===== src/rtl/ram_4002.sv =====
// 4002 RAM/output-port chip model: 4x(16 main + 4 status) nibbles plus a 4-bit port.
// Runs on eclk only; the 4004 phase clocks are sampled, and clk2 rising edges form the bus strobe.
module ram_4002 #(
  parameter logic [1:0] CHIP_ID = 2'd0
) (
  input  logic       eclk,
  input  logic       ereset,
  input  logic       clk1,
  input  logic       clk2,
  input  logic       sync,
  input  logic       reset,
  input  logic       cm_ram,
  input  logic [3:0] db_in,
  output logic [3:0] db_ram,
  output logic       db_ram_t,
  output logic [3:0] port_o
);

  localparam logic [2:0] PH_M2 = 3'd4;
  localparam logic [2:0] PH_X2 = 3'd6;
  localparam logic [2:0] PH_X3 = 3'd7;

  logic       clk2_d;
  logic       stb;
  logic [2:0] ph;
  logic       sel;
  logic       src_pend;
  logic       io_valid;
  logic [1:0] rreg;
  logic [3:0] rchar;
  logic [3:0] opa;
  logic [3:0] main_mem [0:3][0:15];
  logic [3:0] stat_mem [0:3][0:3];
  logic       is_rd;
  logic       drive;
  logic [3:0] rd_data;
  logic       unused_clk1;

  assign unused_clk1 = clk1;

  always_ff @(posedge eclk or negedge ereset) begin
    if (!ereset) clk2_d <= 1'b0;
    else         clk2_d <= clk2;
  end

  assign stb = clk2 & ~clk2_d;

  always_ff @(posedge eclk or negedge ereset) begin
    if (!ereset) begin
      ph       <= '0;
      sel      <= 1'b0;
      src_pend <= 1'b0;
      io_valid <= 1'b0;
      rreg     <= '0;
      rchar    <= '0;
      opa      <= '0;
      port_o   <= '0;
      for (int unsigned i = 0; i < 4; i++) begin
        for (int unsigned j = 0; j < 16; j++) main_mem[i][j] <= '0;
        for (int unsigned j = 0; j < 4; j++)  stat_mem[i][j] <= '0;
      end
    end else if (stb) begin
      ph <= sync ? 3'd0 : ph + 3'd1;
      if (reset) begin
        sel      <= 1'b0;
        src_pend <= 1'b0;
        io_valid <= 1'b0;
        rreg     <= '0;
        rchar    <= '0;
        opa      <= '0;
        port_o   <= '0;
        for (int unsigned i = 0; i < 4; i++) begin
          for (int unsigned j = 0; j < 16; j++) main_mem[i][j] <= '0;
          for (int unsigned j = 0; j < 4; j++)  stat_mem[i][j] <= '0;
        end
      end else begin
        if (ph == PH_X2 && cm_ram) begin
          sel      <= (db_in[3:2] == CHIP_ID);
          src_pend <= 1'b1;
          if (db_in[3:2] == CHIP_ID) rreg <= db_in[1:0];
        end
        if (ph == PH_X3 && src_pend) begin
          if (sel) rchar <= db_in;
          src_pend <= 1'b0;
        end
        if (ph == PH_M2) begin
          io_valid <= cm_ram & sel;
          if (cm_ram & sel) opa <= db_in;
        end
        if (ph == PH_X3) io_valid <= 1'b0;
        // cm_ram high at X2 is an SRC; it takes precedence and suppresses the write
        if (ph == PH_X2 && io_valid && !cm_ram) begin
          case (opa)
            4'h0:                      main_mem[rreg][rchar]    <= db_in;
            4'h1:                      port_o                   <= db_in;
            4'h4, 4'h5, 4'h6, 4'h7:    stat_mem[rreg][opa[1:0]] <= db_in;
            default: ;
          endcase
        end
      end
    end
  end

  always_comb begin
    is_rd = 1'b0;
    case (opa)
      4'h8, 4'h9, 4'hB, 4'hC, 4'hD, 4'hE, 4'hF: is_rd = 1'b1;
      default: is_rd = 1'b0;
    endcase
  end

  assign drive   = (ph == PH_X2) && io_valid && is_rd;
  assign rd_data = (opa[3:2] == 2'b11) ? stat_mem[rreg][opa[1:0]] : main_mem[rreg][rchar];

  // Drive is re-registered every eclk so it follows ph one eclk after each strobe
  always_ff @(posedge eclk or negedge ereset) begin
    if (!ereset) begin
      db_ram_t <= 1'b0;
      db_ram   <= '0;
    end else if (stb && reset) begin
      db_ram_t <= 1'b0;
      db_ram   <= '0;
    end else begin
      db_ram_t <= drive;
      db_ram   <= drive ? rd_data : '0;
    end
  end

endmodule


===== config.mk =====
export PLATFORM = ihp-sg13g2
export DESIGN_NAME = ram_4002
export DESIGN_NICKNAME = d
export VERILOG_FILES = /design/src/rtl/ram_4002.sv
export SDC_FILE = /design/constraint.sdc
export NUM_CORES = 1
export LEC_CHECK = 0
export ABC_AREA = 1
export BUFFER_PORTS_ARGS = -buffer_cell sg13g2_buf_4
export CAP_MARGIN = 20
export CORE_MARGIN = 25
export CORE_UTILIZATION = 45
export CTS_BUF_LIST = sg13g2_buf_2
export CTS_CLUSTER_DIAMETER = 40
export DETAILED_ROUTE_END_ITERATION = 10
export GPL_ROUTABILITY_DRIVEN = 0
export PLACE_DENSITY = 0.6
export SLEW_MARGIN = 20
export SYNTH_ARGS = -nofsm -noshare
export SYNTH_HDL_FRONTEND = slang
export SYNTH_SLANG_ARGS = --single-unit
export TNS_END_PERCENT = 20

===== constraint.sdc =====
create_clock -name eclk -period 1.6 [get_ports eclk]
set_clock_uncertainty 0.05 [all_clocks]
set_input_delay 0.08 -clock eclk [delete_from_list [all_inputs] [get_ports eclk]]
set_output_delay 0.08 -clock eclk [all_outputs]
set_load 0.02 [all_outputs]

* Word level (Yosys, flattened, before mapping) *
Index checks and enable logic that the tools add are counted.

cells by class
  order comparisons = 6
  divide/modulo/power cells = 0
  multiplexer cells = 54
  reductions and logical operators = 35
  add/sub/neg operators = 1
  equal/unequal tests = 16
  shift operators = 0
  multiply operators = 0
  bitwise logic cells = 6

operators by type and width
  cell                  count
  $mux W256             3
  $mux W64              6
  $bwmux W256           1
  $bmux W64 S2          1
  $demux W64 S2         1
  $mux W4               18
  $bwmux W64            1
  $mux W16              3
  $bmux W16 S2          1
  $demux W16 S2         1
  $eq A4 B4 Y1 const B  7
  $reduce_bool A2 Y1    10
  $reduce_and A3 Y1     6
  $bmux W4 S4           1
  $demux W4 S4          1
  $eq A4 B3 Y1 const B  4
  $mux W1               10
  $eq A3 B3 Y1 const B  3
  $logic_and A1 B1 Y1   9
  $bmux W4 S2           1
  $demux W4 S2          1
  $reduce_or A7 Y1      1
  $ge A3 B3 Y1 const B  2
  $lt A3 B1 Y1 const B  2
  17 further kinds      24

storage, ports and cells
  memories = 0
  bits in registers = 346
  logic and storage cells = 209
  bits in latches = 0
  memory bits (writable) = 0
  ROM bits = 0
  output and inout bits = 9

* Logic depth before layout (Yosys ltp) *
Gate-level depths: netlist of the first run.

  depth in word-level cells = 11
  depth in mapped cells = 15
  gate-level depth less buffers = 12

* Worst setup path after synthesis of the first run *
Ideal clock, no wire load.

  kind = register to register
  from = register ph[1]
  to = register main_mem[83] in the netlist's numbering
  arrival = 1.055 ns
  path slack = 0.372 ns
  data required time = 1.427 ns
  buffers on the path = 4
  stages on the path, launching flop included = 14
  cells stage by stage = dfrbpq_1 > inv_4 > nor3_2 > nand2_2 > nor2_2 > nand3_1 > nand2_2 > buf_8 > buf_16 > buf_16 > o21ai_1 > buf_4 > nand2_2 > o21ai_1

between the ends
  longest elaborated chain between the ends = 5

ends and longest elaborated chain
  item                                 RTL line  RTL
  from (decl)                          25        logic [2:0] ph;
  from (signal assigned)               63        ph <= sync ? 3'd0 : ph + 3'd1;
  $eq A3 B3 Y1                         92        if (ph == PH_X2 && io_valid && !cm_ram) begin
  $logic_and A1 B1 Y1 (2 in a row)     92
  $reduce_bool A2 Y1 (no source line)  n/a
  $reduce_and A3 Y1 (no source line)   n/a
  to (signal, indexed assignment)      94        4'h0: main_mem[rreg][rchar] <= db_in;
  to (decl)                            32        logic [3:0] main_mem [0:3][0:15];

Every way passes these cells.
A chain may end at the register's enable or synchronous reset.

* Final worst setup path of the first run *
  from = register ph[2]
  to = register main_mem[200] in the netlist's numbering

The elaborated chain is that of the path after synthesis.

==> results.md, run 1 <==
* Status: complete, but fails checks
* Failing checks: max-fanout violations
* Yosys warns at 1
* Hold Vio Cnt, Final at 0
* GR Util Metal3 at 15.1%
* Worst EP required at 1970 ps
* Largest cells by area after synthesis: dfrbpq_1 (49%), o21ai_1 (11%), nand2_1 (8.6%)
* Yosys top cell by area: dfrbpq_1
* Num Clock Sinks at 346
* CTS tree: done
* Min cycle time layout at 1540 ps
* Pins over their fanout limit at 1
* Die Y at 327 um
* Routed Antenna Nets at 0
* Max FO, Critical Path at 8
* Slew of the pin with the lowest slew margin at 458 ps
* Endpoint class of the critical path: register
* Worst-path clk slew at 80 ps
* Yosys cell types at 27
* Combinational power share at 10.5%
* Synthesized Nets at 2255
* Crit path DAT at 1910 ps
* Tot Pwr at 17800 uW
* Fillers at 4487
* Vias in the first global route at 16000
* Max Cap Violations at 0
* Synth cell count leaders: o21ai_1 (411), nand2_1 (407), dfrbpq_1 (346)
* Die area at 0.107 mm2
* Post-Place Worst Slack at -89.5 ps
* Critical path startpoint category: register
* Storage cell area at 0.0170 mm2
* Worst hold path class: in2async
* Multi-input gate area at 0.0137 mm2
* Most used routing layer: Metal2
* Share of cells above drive strength 1 at 24.7%
* Pleak at 2.57 uW
* Placement Cell Area at 0.0343 mm2
* Vias at 15900
* Switching part of the total at 21.4%
* Area of the mapped netlist at 0.0345 mm2
* Main synth FF type: dfrbpq_1
* Switch Pwr at 3810 uW
* Fmax at 0.651 GHz
* Clock Power Share at 21.6%
* Tapcell Cnt at 0
* CTS root buffer: buf_2
* First DRT Iteration DRCs at 909
* Initial DRT Pass Iterations at 5
* Final setup fails at 0
* Cell count after synthesis at 2244
* First-pass GRT wire length at 113000 um
* Metal4 capacity usage during global routing at 0.0672%
* Initial antenna violation count at 1
* Grt ovf at 0
* Max Slew Vio Count at 0
* Syn Area/Cell at 15.4 um2
* Gr usage total at 8.97%
* Share of power burned in registers at 68.0%
* Final period utilization at 96.0%
* PortBufs at 18
* CTS buffer count at 87
* Initial Utilization at 45.9%
* DR vias/cell at 6.26
* Largest net degree at the start of global routing at 17
* Core area at 0.0751 mm2
* DP HPWL at 55600 um
* Worst rel slew slack at 81.7%
* Flops & latches, synth at 346
* Final Cell Area at 0.0365 mm2
* GRT Metal2 Usage at 21.2%
* Setup slack after layout at 64.5 ps
* DRC viols at 0
* Antenna Cells at 0
* Clk Latency, worst-skew pair at 570 ps
* CP Class: reg2reg
* RSZ-0062 raised after global routing: yes
* Drt total wl at 74200 um
* Routed len/inst at 29.2 um
* Io pins at 20
* Hold WS at 97.3 ps
* Area fraction of the dominant cell type after synthesis at 49.2%
* Internal at 14000 uW
* H-tree depth at 4
* Die Width at 327 um
* Final #Nets at 2494
* Sequential-to-total area share from yosys stat at 49.2%
* Site row count at 72
* Worst VDD drop at 11.4 mV
* Final Core Density at 48.5%
* Most common cell in the synthesized netlist: o21ai_1
* Area delta synth->final at 5.79%
* Clock Path Buffers at 3
* PD cells at 488 mW/mm2
[power groups by stage]
| stage | Sequential [uW] | Clock, uW | Combinational, uW |
|---|---|---|---|
| floorplan | 12300 | 0 | 1190 |
| global placement | 12300 | 0 | 1760 |
| detailed placement | 12300 | 0 | 1770 |
| CTS | 12100 | 3790 | 1800 |
| global route | 12100 | 4190 | 2040 |
| finish | 12100 | 3840 | 1860 |
[worst paths after layout]
| kind | from | to | slack (ps) | cells past startpoint |
|---|---|---|---|---|
| worst max-delay path | ph[2] | main_mem[200] | 60 | 12 |
| min in group eclk | sync | ph[2] | 100 | 5 |
| max in group asynchronous | ereset | stat_mem[29] | 730 | 5 |
| worst min-delay path | ereset | main_mem[190] | 100 | 2 |
| worst min register to register | main_mem[1] | main_mem[1] | 250 | 2 |
| worst max register to register | ph[2] | main_mem[200] | 60 | 12 |
[layer usage]
layer	part of all wire (%)	wire, um
Metal2	50	37000
Metal5	0.13	99
Metal3	47	34600
Metal4	3.3	2440
[layout by cell type, fill, tap and decap left out, drive strengths merged]
| cell | synthesis | final |
|---|---|---|
| dfrbpq | 346 | 346 |
| nand3 | 61 | 61 |
| and3 | 1 | 1 |
| nor3 | 8 | 8 |
| nor4 | 1 | 1 |
| nor2b | 81 | 81 |
| a22oi | 39 | 39 |
| nand2 | 659 | 659 |
| buf | 190 | 425 |
| dlygate4sd3 | 0 | 12 |
| inv | 144 | 191 |
| o21ai | 411 | 411 |
| and2 | 2 | 2 |
| nor2 | 275 | 275 |
| nand2b | 5 | 5 |
| a21oi | 19 | 19 |
| nand4 | 2 | 2 |
[state kept, by name, summed over array words and instances (netlist names)]
register	cells
db_ram_t	1
opa	4
db_ram	4
io_valid	1
main_mem	256
port_o	4
rreg	2
src_pend	1
ph	3
stat_mem	64
clk2_d	1
sel	1
rchar	4
[kinds of logic (layout without fill, tap and decap cells)]
| family | Yosys count | in the layout | share of synthesized area [%] |
|---|---|---|---|
| buf+inv | 334 | 628 | 11.2 |
| compound gates | 469 | 469 | 12.5 |
| simple gates | 1095 | 1095 | 27.1 |
| flops | 346 | 346 | 49.2 |
[per-stage QoR]
| stage | std cells | setup TNS [ps] |
|---|---|---|
| floorplan | 2244 | 0 |
| global placement | 2338 | -74.5 |
| detailed placement | 2338 | -3900 |
| CTS | 2508 | 0 |
| global route | 2538 | -308 |
| finish | 2538 | 0 |
[critical path: stages (launching register included)]
cell and delay, ps:
dfrbpq_1 200, inv_2 40, nor3_2 110, nand2_2 90
nor2_2 90, nand3_1 120, nand2_2 160, buf_8 130
buf_2 140, o21ai_1 100, buf_4 110, nand2_2 30
o21ai_1 40
[what timing repair did]
item                                    CTS  global route
gates resized for setup                   8            37
endpoints found under the setup margin  100           210
pin swaps                                 1             8
hold endpoints to repair                 86             0
hold buffers                             12             0
setup buffers                            14            31
[cell type report]
class / instances / share of cell area, %
clock buffer: 97 / 2.41
clock inverter: 47 / 1.13
inverter: 144 / 2.36
multi-input combinational: 1564 / 37.5
sequential: 346 / 46.5
timing repair buffer: 340 / 10.0
Note: power is estimated with default switching activity, not from simulation.
==> run 2, diff against run 1 <==
Settings changed: CORE_UTILIZATION 45 to 30, PLACE_DENSITY 0.6 to 0.43.
==> results.md, run 2 (synthesis gave the netlist of run 1 again) <==
* Switching part of the total at 21.7%
* CTS tree: done
* RSZ-0062 raised after global routing: yes
* Tapcell Cnt at 0
* Reg2reg path depth at 12
* WL Metal2 at 42600 um
* Share of cells above drive strength 1 at 27.2%
* DRC viols at 0
* Crit path DAT at 1950 ps
* Core area at 0.114 mm2
* DR vias/cell at 5.95
* Largest register FFs at 256
* Critical path startpoint category: register
* First-pass GRT wire length at 124000 um
* Die area at 0.151 mm2
* H-tree depth at 4
* R2r endpoint: main_mem[67]
* Setup crit start: ph[2]
* Final setup fails at 0
* Slew of the pin with the lowest slew margin at 362 ps
* Internal at 14500 uW
* Die Width at 389 um
* Num Clock Sinks at 346
* Hold endpoint: ph[0]
* Hold wc startpoint: clk2
* Routed len/inst at 31.4 um
* Worst r2r src: ph[2]
* Initial Utilization at 30.3%
* Commonest non-fill, non-tap cell in the layout: o21ai_1
* Initial DRT Pass Iterations at 4
* Max Cap Violations at 0
* Die Y at 389 um
* Placed instance count at 2415
* Cell Chain, Critical Path: inv_2 -> nor3_2 -> nand2_2 -> nor2_2 -> nand3_1 -> nand2_2 -> buf_1 -> nand2_2 -> buf_8 -> buf_8 -> buf_8 -> o21ai_1
* Max Slew Vio Count at 0
* Cells on Worst Hold Path at 5
* R2r setup slk at 100 ps
* Drt total wl at 83400 um
* Non-Filler Instances at 2652
* Tot Pwr at 18600 uW
* Combinational power share at 12.5%
* Hold Vio Cnt, Final at 0
* Clock Path Buffers at 3
* Crit path max-delay family: simple AND/OR/NAND/NOR gates
* Critical Path Slowest Stage Cell: dfrbpq_1
* First DRT Iteration DRCs at 680
* Antenna Cells at 0
* Worst hold path class: in2reg
* Io pins at 20
* CP Class: reg2reg
* Worst VDD drop at 8.22 mV
* WL Metal3 at 39300 um
* Switch Pwr at 4030 uW
* Site row count at 89
* Share of power burned in registers at 65.4%
* Largest net degree at the start of global routing at 17
* Biggest regs: main_mem x256, stat_mem x64
* Grt ovf at 0
* Routed Antenna Nets at 0
* Max FO, Critical Path at 8
* Failing checks: max-fanout violations
* Final TNS setup at 0 ps
* Final #Nets at 2595
* Clock Power Share at 22.1%
* PD cells at 480 mW/mm2
* Initial antenna violation count at 1
* Worst EP required at 2050 ps
* DP HPWL at 63100 um
* Min cycle time layout at 1500 ps
* DR WL Metal4 at 1500 um
* Pins over their fanout limit at 1
* Status: complete, but fails checks
* Pleak at 4.86 uW
* Fmax at 0.666 GHz
* CTS buffer count at 103
* Most frequent cells in the layout: o21ai_1 (411), nand2_1 (387), dfrbpq_1 (340)
* Gr usage total at 7.08%
* Final Core Density at 34.0%
* Worst-path clk slew at 60 ps
* Area delta synth->final at 12.3%
* Endpoint class of the critical path: register
* Clk Latency, worst-skew pair at 660 ps
* Vias in the first global route at 16900
* Largest Register: main_mem
* CTS root buffer: buf_2
* Slowest stage delay, CP at 190 ps
* Final period utilization at 93.9%
* Worst rel slew slack at 85.6%
* Vias at 15800
* Buffers and inverters on the worst path at 5
* PortBufs at 18
## run 2: changes by cell type in the layout (fill, tap and decap cells not counted), sizes merged
cell	previous run	this run
dlygate4sd3	12	21
inv	191	204
buf	425	517
## run 2: final cells by class
type	count	area, um2
Inverter	144	867
Clock buffer	113	1030
Multi-Input combinational cell	1564	13800
Timing Repair Buffer	425	5590
Fill cell	7573	75100
Clock inverter	60	448
Sequential cell	346	17000
## run 2: power groups by stage
stage	clock [uW]	sequential, uW	combinational [uW]
finish	4110	12100	2320
global placement	0	12300	2140
detailed placement	0	12300	2150
global route	4600	12100	2540
CTS	4140	12100	2200
floorplan	0	12300	1190
## run 2: metal layers
metal | part of all wire (%) | track usage (%) | up-vias
Metal5 | 0.017 | 0 | -
Metal4 | 1.8 | 0.145 | 2
Metal3 | 47 | 12.3 | 173
Metal2 | 51 | 16.3 | 7452
Metal1 | - | - | 8148
## run 2: worst max path at each step
stage / slack (ps) / endpoint / cells past startpoint
floorplan: 370 / main_mem[83] / 13
global placement: -110 / db_ram[0] / 15
finish: 100 / main_mem[67] / 12
global route: -50 / main_mem[183] / 12
CTS: -20 / main_mem[61] / 10
detailed placement: -150 / db_ram[2] / 15
## run 2: worst reg2reg max path, stage delays in order, from the launching register on
cell      delay, ps
dfrbpq_1        190
inv_2            40
nor3_2          120
nand2_2          90
nor2_2           80
nand3_1          90
nand2_2         140
buf_1           110
nand2_2          50
buf_8           110
buf_8           100
buf_8            90
o21ai_1         100
## run 2: what timing repair did
action,CTS,global route
resized for setup,26,117
setup buffers,4,39
hold buffers,15,6
hold endpoints to repair,315,10
endpoints found under the setup margin,69,255
pin swaps,3,25
## run 2: per-stage QoR
step | setup slack, ps | hold slack, ps | instance area, um2
after floorplan | 372 | 62.2 | 34500
after global placement | -113 | 128 | 35500
after detailed placement | -148 | 128 | 35500
after CTS | -16.7 | 16.2 | 37400
after global routing | -53.7 | 50.6 | 38700
final | 98.1 | 177 | 38700
==> run 3, diff against run 2 <==
Settings changed: PLACE_DENSITY 0.43 to 0.44.
==> results.md, run 3 (synthesis gave the netlist of run 1 again) <==
* Switch Pwr at 4110 uW
* Die area at 0.151 mm2
* Final TNS setup at 0 ps
* Multi-input gate area at 0.0138 mm2
* Largest register FFs at 256
* Tapcell Cnt at 0
* Min cycle time layout at 1530 ps
* Endpoint class of the critical path: register
* Antenna Cells at 0
* Crit path DAT at 2020 ps
* Routed len/inst at 31.2 um
* Gr usage total at 7.01%
* Setup slack after layout at 66.0 ps
* RSZ-0062 raised after global routing: yes
* DR vias/cell at 6.00
* Switching part of the total at 22.1%
* Worst rel slew slack at 82.1%
* Pleak at 4.87 uW
* Final setup fails at 0
* Io pins at 20
* Clock Path Buffers at 3
* Worst VDD drop at 19.0 mV
* Failing checks: max-fanout violations
* Internal at 14500 uW
* CTS buffer count at 106
* Die Width at 389 um
* Final Core Density at 33.4%
* First-pass GRT wire length at 123000 um
* Clk Latency, worst-skew pair at 680 ps
* Final Cell Area at 0.0380 mm2
* First DRT Iteration DRCs at 714
* Pins over their fanout limit at 1
* Storage cell area at 0.0170 mm2
* PortBufs at 18
* Most frequent cells in the layout: o21ai_1 (411), nand2_1 (394), dfrbpq_1 (339)
* DP HPWL at 61700 um
* Die Y at 389 um
* Fillers at 7703
* Final period utilization at 95.9%
* Worst hold path class: in2reg
* Placement Cell Area at 0.0352 mm2
* Slew of the pin with the lowest slew margin at 449 ps
* Clock Power Share at 23.0%
* CP Class: reg2reg
* CTS tree: done
* Site row count at 89
* Final #Nets at 2564
* Share of power burned in registers at 65.1%
* Worst-path clk slew at 60 ps
* Core area at 0.114 mm2
* Combinational power share at 11.9%
* Share of cells above drive strength 1 at 27.3%
* Biggest regs: main_mem x256, stat_mem x64
* Initial DRT Pass Iterations at 4
* Critical path startpoint category: register
* Initial antenna violation count at 1
* Drt total wl at 82100 um
* H-tree depth at 4
* CTS root buffer: buf_2
* Grt ovf at 0
* DRC viols at 0
* Hold Vio Cnt, Final at 0
* Largest net degree at the start of global routing at 17
* Status: complete, but fails checks
* Largest Register: main_mem
* Routed Antenna Nets at 0
* Vias in the first global route at 16900
* Vias at 15800
* PD cells at 491 mW/mm2
* Max Slew Vio Count at 0
* Max Cap Violations at 0
* Num Clock Sinks at 346
* Initial Utilization at 30.3%
* Worst EP required at 2080 ps
* Max FO, Critical Path at 8
* Fmax at 0.652 GHz
* Commonest non-fill, non-tap cell in the layout: o21ai_1
* Post-Place Worst Slack at -175 ps
* Area delta synth->final at 10.2%
-- run 3: changes by cell type in the layout (fill, tap and decap cells not counted), moves of 4 or more --
cell	previous run	this run
inv_2	42	38
nor2_2	45	50
nand2_2	272	265
nand2_1	387	394
inv_4	19	30
buf_16	18	8
buf_2	171	181
buf_1	201	178
nor2_1	230	225
buf_8	66	52
-- run 3: critical path, cell delays in order (launching register included) --
cell	delay [ps]
dfrbpq_2	220
buf_1	90
nor2_2	110
buf_8	110
buf_2	90
buf_4	130
nand2_1	60
o21ai_1	50
nor2_1	50
nor2_1	120
nor2_1	50
nor2b_1	80
nand2_1	50
nor2_1	40
buf_2	80
nor2b_1	50
-- run 3: final cells by class --
| class | count | share of cell area (%) |
|---|---|---|
| Inverter | 144 | 2.26 |
| Timing Repair Buffer | 391 | 12.6 |
| Clock inverter | 69 | 1.47 |
| Multi-Input combinational cell | 1564 | 36.4 |
| Sequential cell | 346 | 44.6 |
| Clock buffer | 113 | 2.70 |
-- run 3: timing repair --
item,in CTS,in global routing
setup endpoints to repair,60,211
hold endpoints to repair,357,13
hold buffers,18,4
gates resized for setup,21,95
gates cloned,0,0
setup buffers,6,26
pin swaps,1,26
-- run 3: power groups by stage --
stage	Clock (uW)	Sequential, uW	Combinational [uW]
3_3_place_gp	0	12300	2010
6_report	4290	12100	2220
5_1_grt	4760	12100	2440
2_1_floorplan	0	12300	1190
4_1_cts	4310	12100	2080
3_5_place_dp	0	12300	2020
-- run 3: routing by layer --
layer | vias up | track usage, % | routed length (um)
Metal3 | 275 | 12.1 | 38100
Metal1 | 8071 | - | -
Metal4 | 7 | 0.238 | 2060
Metal5 | - | 0 | 46
Metal2 | 7405 | 16.1 | 41900
-- run 3: per-stage QoR --
stage | hold slack (ps) | cells | total power, uW
floorplan | 62.2 | 2244 | 13500
global placement | 127 | 2392 | 14400
detailed placement | 126 | 2392 | 14400
CTS | 3.43 | 2598 | 18500
global route | 30.5 | 2627 | 19300
finish | 140 | 2627 | 18600
-- run 3: worst paths after layout --
path / startpoint / end / slack [ps] / cells past startpoint
setup / recovery: rreg[0] / db_ram[2] / 70 / 15
min in group asynchronous: ereset / main_mem[101] / 450 / 4
hold reg to reg: main_mem[135] / main_mem[135] / 240 / 2
max in group asynchronous: ereset / main_mem[5] / 570 / 6
hold / removal: db_in[0] / stat_mem[32] / 140 / 6
setup reg to reg: rreg[0] / db_ram[2] / 70 / 15
